File: src/rtl/kgp_risc_trace_monitor.sv
// Trace monitor for KGP-RISC: snoops register-file write-back into a trace FIFO
// of {timestamp, address, data}, with optional no-change filtering and an idle watchdog.
module kgp_risc_trace_monitor #(
   parameter int DATA_W     = 32,
   parameter int REG_ADDR_W = 5,
   parameter int DEPTH      = 16,
   parameter int CYCLE_W    = 16,
   parameter logic [(2**REG_ADDR_W)-1:0] WATCH_MASK = 32'h0000_007F,
   parameter int TIMEOUT    = 1024
) (
   input  logic                      clk,
   input  logic                      rst,
   input  logic                      en,
   input  logic                      clr,
   input  logic                      filter_same,
   input  logic                      wb_we,
   input  logic [REG_ADDR_W-1:0]     wb_addr,
   input  logic [DATA_W-1:0]         wb_data,
   output logic                      rd_valid,
   input  logic                      rd_ready,
   output logic [CYCLE_W-1:0]        rd_time,
   output logic [REG_ADDR_W-1:0]     rd_addr,
   output logic [DATA_W-1:0]         rd_data,
   output logic [$clog2(DEPTH):0]    count,
   output logic                      overflow,
   output logic [7:0]                drop_cnt,
   output logic                      stall
);

   localparam int NREG   = 2**REG_ADDR_W;
   localparam int PTR_W  = $clog2(DEPTH);
   localparam int CNT_W  = PTR_W + 1;
   localparam int IDLE_W = $clog2(TIMEOUT + 1);
   localparam int ENT_W  = CYCLE_W + REG_ADDR_W + DATA_W;

   localparam logic [CNT_W-1:0]   CNT_ZERO = CNT_W'(0);
   localparam logic [CNT_W-1:0]   CNT_ONE  = CNT_W'(1);
   localparam logic [CNT_W-1:0]   CNT_FULL = CNT_W'(DEPTH);
   localparam logic [PTR_W-1:0]   PTR_ONE  = PTR_W'(1);
   localparam logic [IDLE_W-1:0]  IDLE_MAX = IDLE_W'(TIMEOUT);
   localparam logic [IDLE_W-1:0]  IDLE_ONE = IDLE_W'(1);
   localparam logic [CYCLE_W-1:0] CYC_ONE  = CYCLE_W'(1);

   logic [DATA_W-1:0]  shadow_r [NREG];
   logic [ENT_W-1:0]   mem_r [DEPTH];
   logic [ENT_W-1:0]   head_r, head_s;
   logic [PTR_W-1:0]   wr_ptr_r, wr_ptr_s, rd_ptr_r, rd_ptr_s;
   logic [CNT_W-1:0]   cnt_r, cnt_s;
   logic [CYCLE_W-1:0] cyc_r, cyc_s;
   logic [IDLE_W-1:0]  idle_r, idle_s;
   logic [7:0]         drop_cnt_r, drop_cnt_s;
   logic               overflow_r, overflow_s;
   logic               stall_r, stall_s;
   logic               rd_valid_r, rd_valid_s;
   logic               cand_s, pop_s, push_s, drop_s, full_s;
   logic [ENT_W-1:0]   entry_s;

   // Candidate qualification against the pre-edge shadow value, plus FIFO handshake decode
   always_comb begin
      cand_s  = wb_we && en && WATCH_MASK[wb_addr] &&
                !(filter_same && (wb_data == shadow_r[wb_addr]));
      full_s  = (cnt_r == CNT_FULL);
      pop_s   = rd_valid_r && rd_ready;
      push_s  = cand_s && (!full_s || pop_s);
      drop_s  = cand_s && full_s && !pop_s;
      entry_s = {cyc_r, wb_addr, wb_data};
   end

   // Next-state for pointers, occupancy, counters and flags; clr overrides all activity
   always_comb begin
      wr_ptr_s   = wr_ptr_r;
      rd_ptr_s   = rd_ptr_r;
      cnt_s      = cnt_r;
      cyc_s      = cyc_r + CYC_ONE;
      overflow_s = overflow_r;
      drop_cnt_s = drop_cnt_r;
      idle_s     = idle_r;
      if (clr) begin
         wr_ptr_s   = {PTR_W{1'b0}};
         rd_ptr_s   = {PTR_W{1'b0}};
         cnt_s      = CNT_ZERO;
         cyc_s      = {CYCLE_W{1'b0}};
         overflow_s = 1'b0;
         drop_cnt_s = 8'd0;
         idle_s     = {IDLE_W{1'b0}};
      end else begin
         if (push_s) begin
            wr_ptr_s = wr_ptr_r + PTR_ONE;
         end else begin
            wr_ptr_s = wr_ptr_r;
         end
         if (pop_s) begin
            rd_ptr_s = rd_ptr_r + PTR_ONE;
         end else begin
            rd_ptr_s = rd_ptr_r;
         end
         case ({push_s, pop_s})
            2'b10:   cnt_s = cnt_r + CNT_ONE;
            2'b01:   cnt_s = cnt_r - CNT_ONE;
            default: cnt_s = cnt_r;
         endcase
         overflow_s = overflow_r || drop_s;
         if (drop_s && (drop_cnt_r != 8'hFF)) begin
            drop_cnt_s = drop_cnt_r + 8'd1;
         end else begin
            drop_cnt_s = drop_cnt_r;
         end
         if (!en || cand_s) begin
            idle_s = {IDLE_W{1'b0}};
         end else if (idle_r != IDLE_MAX) begin
            idle_s = idle_r + IDLE_ONE;
         end else begin
            idle_s = idle_r;
         end
      end
      stall_s    = (idle_s == IDLE_MAX);
      rd_valid_s = (cnt_s != CNT_ZERO);
   end

   // Head register lookahead: a push into an otherwise-empty slot becomes head directly
   always_comb begin
      if (cnt_s == CNT_ZERO) begin
         head_s = {ENT_W{1'b0}};
      end else if (push_s && (cnt_s == CNT_ONE)) begin
         head_s = entry_s;
      end else begin
         head_s = mem_r[rd_ptr_s];
      end
   end

   // Shadow register file tracks every write-back; untouched by clr
   always_ff @(posedge clk or negedge rst) begin
      if (!rst) begin
         for (int i = 0; i < NREG; i++) begin
            shadow_r[i] <= {DATA_W{1'b0}};
         end
      end else if (wb_we) begin
         shadow_r[wb_addr] <= wb_data;
      end
   end

   // Trace storage; validity is tracked by the pointers, so no reset is needed
   always_ff @(posedge clk) begin
      if (push_s && !clr) begin
         mem_r[wr_ptr_r] <= entry_s;
      end
   end

   // Control and output state registers
   always_ff @(posedge clk or negedge rst) begin
      if (!rst) begin
         wr_ptr_r   <= {PTR_W{1'b0}};
         rd_ptr_r   <= {PTR_W{1'b0}};
         cnt_r      <= CNT_ZERO;
         cyc_r      <= {CYCLE_W{1'b0}};
         idle_r     <= {IDLE_W{1'b0}};
         overflow_r <= 1'b0;
         drop_cnt_r <= 8'd0;
         stall_r    <= 1'b0;
         rd_valid_r <= 1'b0;
         head_r     <= {ENT_W{1'b0}};
      end else begin
         wr_ptr_r   <= wr_ptr_s;
         rd_ptr_r   <= rd_ptr_s;
         cnt_r      <= cnt_s;
         cyc_r      <= cyc_s;
         idle_r     <= idle_s;
         overflow_r <= overflow_s;
         drop_cnt_r <= drop_cnt_s;
         stall_r    <= stall_s;
         rd_valid_r <= rd_valid_s;
         head_r     <= head_s;
      end
   end

   assign rd_valid = rd_valid_r;
   assign rd_time  = head_r[ENT_W-1 -: CYCLE_W];
   assign rd_addr  = head_r[DATA_W +: REG_ADDR_W];
   assign rd_data  = head_r[DATA_W-1:0];
   assign count    = cnt_r;
   assign overflow = overflow_r;
   assign drop_cnt = drop_cnt_r;
   assign stall    = stall_r;

endmodule

File: config.mk
export PLATFORM = ihp-sg13g2
export DESIGN_NAME = kgp_risc_trace_monitor
export DESIGN_NICKNAME = d
export VERILOG_FILES = /design/src/rtl/kgp_risc_trace_monitor.sv
export SDC_FILE = /design/constraint.sdc
export NUM_CORES = 2
export LEC_CHECK = 0
export BUFFER_PORTS_ARGS = -buffer_cell sg13g2_buf_4
export CAP_MARGIN = 20
export CORE_ASPECT_RATIO = 0.75
export CORE_UTILIZATION = 55
export CTS_BUF_LIST = sg13g2_buf_8
export DETAILED_ROUTE_END_ITERATION = 8
export PLACE_DENSITY_LB_ADDON = 0.3
export SYNTH_ARGS = -nofsm -noshare
export SYNTH_HDL_FRONTEND = slang
export SYNTH_SLANG_ARGS = --single-unit
File: constraint.sdc
create_clock -name clk -period 4.4 [get_ports clk]
set_clock_uncertainty 0.2 [all_clocks]
set_input_delay 0.22 -clock clk [delete_from_list [all_inputs] [get_ports clk]]
set_output_delay 0.22 -clock clk [all_outputs]
set_load 0.005 [all_outputs]
## Word-level counts from Yosys, hierarchy flattened

Memory sizes are Yosys's and may differ from the RTL's.
Cells that the tools add are included.

- Magnitude comparators: 3
- Multipliers: 0
- Add/sub/neg operators: 7
- Shifts and indexed selects: 0
- Divide/modulo/power cells: 0
- Reductions and logical operators: 24
- Bitwise operators: 1
- Eq/ne operators: 8
- Muxes and demuxes: 24

Operators by type and width:

| operator | number |
|---|---|
| 1024-bit bitwise mux | 1 |
| 32-bit binary-select mux with 5-bit select | 1 |
| 32-bit demux with 5-bit select | 1 |
| 53-bit 2-to-1 mux | 2 |
| 32-bit 2-to-1 mux | 3 |
| 11-bit 2-to-1 mux | 3 |
| 32-bit == test | 1 |
| 16-bit by 1-bit adder with 16-bit output (second input constant) | 1 |
| 16-bit 2-to-1 mux | 1 |
| 4-bit 2-to-1 mux | 4 |
| 8-bit 2-to-1 mux | 2 |
| 1-bit logical AND | 12 |
| 11-bit by 1-bit adder with 11-bit output (second input constant) | 1 |
| 11-bit == test (second input constant) | 1 |
| 11-bit != test (second input constant) | 1 |
| 5-bit one-hot mux with 2 select lines | 1 |
| 4-bit by 1-bit adder with 4-bit output (second input constant) | 2 |
| 8-bit by 1-bit adder with 8-bit output (second input constant) | 1 |
| 8-bit != test (second input constant) | 1 |
| 6-bit greater-or-equal comparator (second input constant) | 1 |
| 5-bit by 6-bit < comparator with 1-bit output (second input constant) | 1 |
| 6-bit by 1-bit < comparator with 1-bit output (second input constant) | 1 |
| 5-bit NOT with 6-bit output | 1 |
| 5-bit by 1-bit adder with 5-bit output (second input constant) | 1 |
| other kinds (12) | 22 |

- ROM bits: 32
- Latch bits: 0
- RAM bits: 848
- Output and inout bits: 69
- Bits in registers: 1128
- Input bits: 44
- Memories: 2

Memory list:

| memory | depth | width | read ports | clocked after memory_dff | write ports | line | text |
|---|---|---|---|---|---|---|---|
| mem_r | 16 | 53 | 1 | 0 | 1 | 45 | `logic [ENT_W-1:0] mem_r [DEPTH];` |
| (name not given) | 32 | 1 | 1 | 0 | 0 | 60 | `cand_s = wb_we && en && WATCH_MASK[wb_addr] &&` |

## Depth between registers and ports, before layout

- Depth after elaboration: 16
- Gate-level depth with buffers: 22
- Depth with buffers taken out: 12

## Worst setup path before layout

OpenSTA, ideal clock, no wires.

- Path type: input to register
- From: input wb_addr[0]
- To: register head_r[44]
- Slack: 1720 ps
- Data required time: 4073 ps
- Library setup time: 127 ps
- Stages: 21
- Arrival: 2352 ps
- Path through: buf_8 > buf_16 > buf_16 > buf_8 > mux2_1 > nand2_1 > nand4_1 > nor4_1 > xnor2_1 > nor4_1 > nand4_1 > buf_4 > or3_1 > buf_1 > a221oi_1 > nand3_1 > buf_2 > and3_2 > buf_16 > buf_16 > o21ai_1

- Cells in the longest elaborated chain, start to end: 16

Ends and longest elaborated chain:

| item | line | text |
|---|---|---|
| start: declaration | 17 | `input logic [REG_ADDR_W-1:0] wb_addr,` |
| 5-bit NOT with 6-bit output (not written as such) | 61 | `!(filter_same && (wb_data == shadow_r[wb_addr]));` |
| 32-bit binary-select mux with 5-bit select | 61 |  |
| 32-bit 2-to-1 mux (not written as such) (2 in series) | 61 |  |
| 32-bit == test | 61 |  |
| 1-bit logical AND | 61 |  |
| 1-bit logical NOT | 61 |  |
| 1-bit logical AND (*) | 60 |  |
| 1-bit logical AND (*) | 64 | `push_s = cand_s && (!full_s \|\| pop_s);` |
| 2-bit by 1-bit == test with 1-bit output or 2-bit == test (tied branches) | 97 | `case ({push_s, pop_s})` |
| 5-bit one-hot mux with 2 select lines | 97 |  |
| 5-bit 2-to-1 mux | 78 | `if (clr) begin` |
| 5-bit by 1-bit == test with 1-bit output | 124 | `end else if (push_s && (cnt_s == CNT_ONE)) begin` |
| 1-bit logical AND | 124 |  |
| 53-bit 2-to-1 mux | 124 |  |
| 53-bit 2-to-1 mux (*) | 122 | `if (cnt_s == CNT_ZERO) begin` |
| net head_s[44] | 46 | `logic [ENT_W-1:0] head_r, head_s;` |
| end signal: assignment | 161 | `head_r <= {ENT_W{1'b0}};` |
| end signal: assignment | 172 | `head_r <= head_s;` |
| end: declaration | 46 |  |

The timed path passes the listed nets; every way through them passes the cells marked *. The select of a mux whose other input is x is not followed.
A chain may end at the register's enable or synchronous reset.

## Final worst setup path

- From: input wb_addr[3]
- To: register head_r[13]

The elaborated chain is that of the path after synthesis.

==> flow_summary.yaml <==
drt:
  drtIter0Drc: 2470
  vias: 56500
  drc: 0
  drtPass1Iterations: 5
  viasPerCell: 6.826
  finalWirelength_um: 348500
  wl_per_cell_um: 42.09
  antenna_left: 0
die:
  die_h_um: 516.5
  start_util: 0.5523
  die_w_um: 677
  taps: 0
  ios: 113
  rows: 127
  core_mm2: 0.3079
  fp.dieArea_mm2: 0.3497
global_route:
  antenna_found_initial: 1
  grt_max_degree: 17
  grt_pass1_wl_um: 510100
  grt_usage: 0.1253
  grt_overflow: 0
  grt_pass1_vias: 61970
sta:
  layout_setup_ws_ns: 0.05147
  timing.final.crit_share: 0.9883
  hold_slack_ns: 0.07250
  tightest_slew_ns: 1.148
  maxSlewViolCount: 0
  finalCriticalPeriod_ns: 4.349
  max_slew_margin: 0.5422
  setup_viol: 0
  rsz0062_at_grt: "false"
  drv_fanout: 1
  max_freq_mhz: 230.0
  hold_viol: 0
clocking:
  cts.htree.levels: 6
  numCtsBuffers: 328
  clk_path_buf_depth: 4
  cts.clk_slew.worst_paths_ns: 0.03
  cts_tree: "done"
  clock_sinks: 1976
  root_buffer: "buf_8"
  cts_setup_buffers: 0
  clock_latency_ns: 0.52
synthesis:
  synth_area_mm2: 0.1700
  ys_ff_latch: 1976
  yosysUniqueCellTypes: 37
  synth_area_leaders: "dfrbpq_1 57%, mux2_1 25%, mux4_1 6.6%"
  avgSynthCellArea_um2: 26.20
  yosys.area.top_type: "dfrbpq_1"
  yosysSeqAreaShare: 0.5694
  netlist_instances: 6489
  yosysTopAreaCellShare: 0.5694
  ys_warn_count: 1
power:
  cellLeakagePower_nw: 8849
  pwr_density_cell_mw_per_mm2: 224.0
  peakVddDrop_uv: 5102
placement:
  portBuffers: 112
  place_congestion: 0.4866
  pre_cts_slack_ns: -0.3897
  hpwlAfterDp_um: 260700
layout:
  regArea_mm2: 0.09680
  final_common_cell: "mux2_1"
  n_fill_cell: 13970
  diodes: 0
  drive_gt1_frac: 0.08976
  fin_nets: 8315
  multiInputGateArea_mm2: 0.06391
  layout_common_cells: "2301 x mux2_1, 1976 x dfrbpq_1, 941 x buf_1, 848 x tiehi, 415 x nand3_1"
  area_growth_pct: 10.53
min_path:
  hold_path_depth: 1
  whs_endpoint: "mem_r[10][35]$_DFFE_PP_"
  min-delay-path-class: "reg -> reg"
  hold_start: "mem_r[10][35]$_DFFE_PP_"
status:
  outcome: "finished with violations"
  violations: "max-fanout violations"
critical_path:
  critPathArrivalTime_ns: 4.51
  rr_startpoint: "shadow_r[264]$_DFFE_PN0P_"
  r2r_end: "head_r[13]$_DFF_PN0_"
  cp-start-kind: "input pin"
  cp.required_ns: 4.56
  end_kind: "flop"
  crit_type: "in -> reg"
  r2r_slack_ns: 0.78
  r2r_cells: 16
  worstPathMaxFanout: 8
flow_run:
  cap_viol_max_count: 0
==> layout make-up <==
type,count,area share
multi-input cells,3730,0.3401
tie cells,848,0.03275
flip-flops and latches,1976,0.5151
repair buffers,1371,0.06930
clock buffers,337,0.04230
inverters,16,0.0004634
==> critical path, cell delays in order <==
cell	delay, ns
dlygate4sd3_1	0.40
buf_4	0.12
nor4_2	0.54
buf_8	0.24
buf_8	0.12
buf_4	0.14
nand2_1	0.09
nand4_1	0.05
nor4_1	0.06
xnor2_1	0.22
nor4_1	0.17
buf_1	0.21
nand4_1	0.45
buf_1	0.24
nor4_2	0.23
or4_1	0.17
nand4_1	0.17
and3_2	0.23
buf_16	0.12
buf_2	0.13
o21ai_1	0.14
==> where the power goes <==
part | internal (mW) | total (mW) | switching (mW)
clock network | 5.65 | 10.3 | 4.64
registers | 26.9 | 27.7 | 0.744
logic | 2.28 | 4.12 | 1.84
==> cells by family after synthesis <==
group,Yosys count,synth area share
compound gates,77,0.004330
xor+xnor,74,0.006318
buf+inv,782,0.05476
flops,1976,0.5694
mux,2596,0.3117
other cells,1,0.00004269
simple gates,983,0.05352
==> through the flow <==
step	cells	total power [mW]	TNS [ns]	util	cell area, um^2
after floorplan	7336	30.72	0	-	176200
after global placement	7899	31.78	-118.48	0.5824	179300
after detailed placement	7899	31.92	-194.82	0.5824	179300
after CTS	8276	41.98	0	0.6103	187900
after global routing	8278	43.10	0	0.6104	187900
final	8278	42.10	0	0.6104	187900
==> synthesized netlist by cell type <==
library cell	number
or4_1	4
dfrbpq_1	1976
a22oi_1	13
nor3_2	5
buf_8	140
mux4_1	295
nor2_1	90
mux2_1	2301
nor2_2	3
nand3_1	415
nor4_2	5
nand2_1	143
buf_1	469
buf_16	16
or2_1	6
inv_1	16
nand2b_1	8
o21ai_1	56
buf_2	47
xnor2_1	50
and4_1	9
and3_1	1
buf_4	94
nor2b_1	15
or3_1	2
nor4_1	37
and2_1	44
nand3b_1	3
nand4_1	181
a21oi_1	5
xor2_1	24
tiehi	1
a21o_1	1
nor3_1	9
and3_2	1
a221oi_1	2
nor2b_2	2
==> how the worst max path moves through the flow <==
stage / from / to / slack (ns) / cells past startpoint
after floorplan: wb_addr[0] / head_r[44]$_DFF_PN0_ / 1.72 / 21
after global placement: wb_addr[1] / head_r[13]$_DFF_PN0_ / -0.26 / 18
after detailed placement: wb_addr[1] / head_r[13]$_DFF_PN0_ / -0.39 / 18
after CTS: wb_addr[3] / head_r[13]$_DFF_PN0_ / 0.14 / 20
after global routing: wb_addr[3] / head_r[15]$_DFF_PN0_ / 0.03 / 20
final: wb_addr[3] / head_r[13]$_DFF_PN0_ / 0.05 / 21
==> routing by layer <==
layer,GRT usage,wire length [um],vias to the layer above
Metal3,0.2312,176600,1007
Metal1,-,-,28210
Metal4,0.002472,7168,18
Metal5,0.00008613,195,-
Metal2,0.2696,164500,27270
==> registers in the layout, indices dropped and copies added (netlist names) <==
register  count
cyc_r        16
idle_r       11
drop_cnt      8
shadow_r   1024
wr_ptr_r      4
count         5
mem_r       848
rd_ptr_r      4
stall         1
overflow      1
head_r       53
rd_valid      1
==> timing repair <==
item	4_1_cts	5_1_grt
hold buffers	40	2
setup endpoints to repair	0	102
gates resized for setup	0	2
endpoints found under the hold margin	775	2
Note: power is estimated with default switching activity, not from simulation.
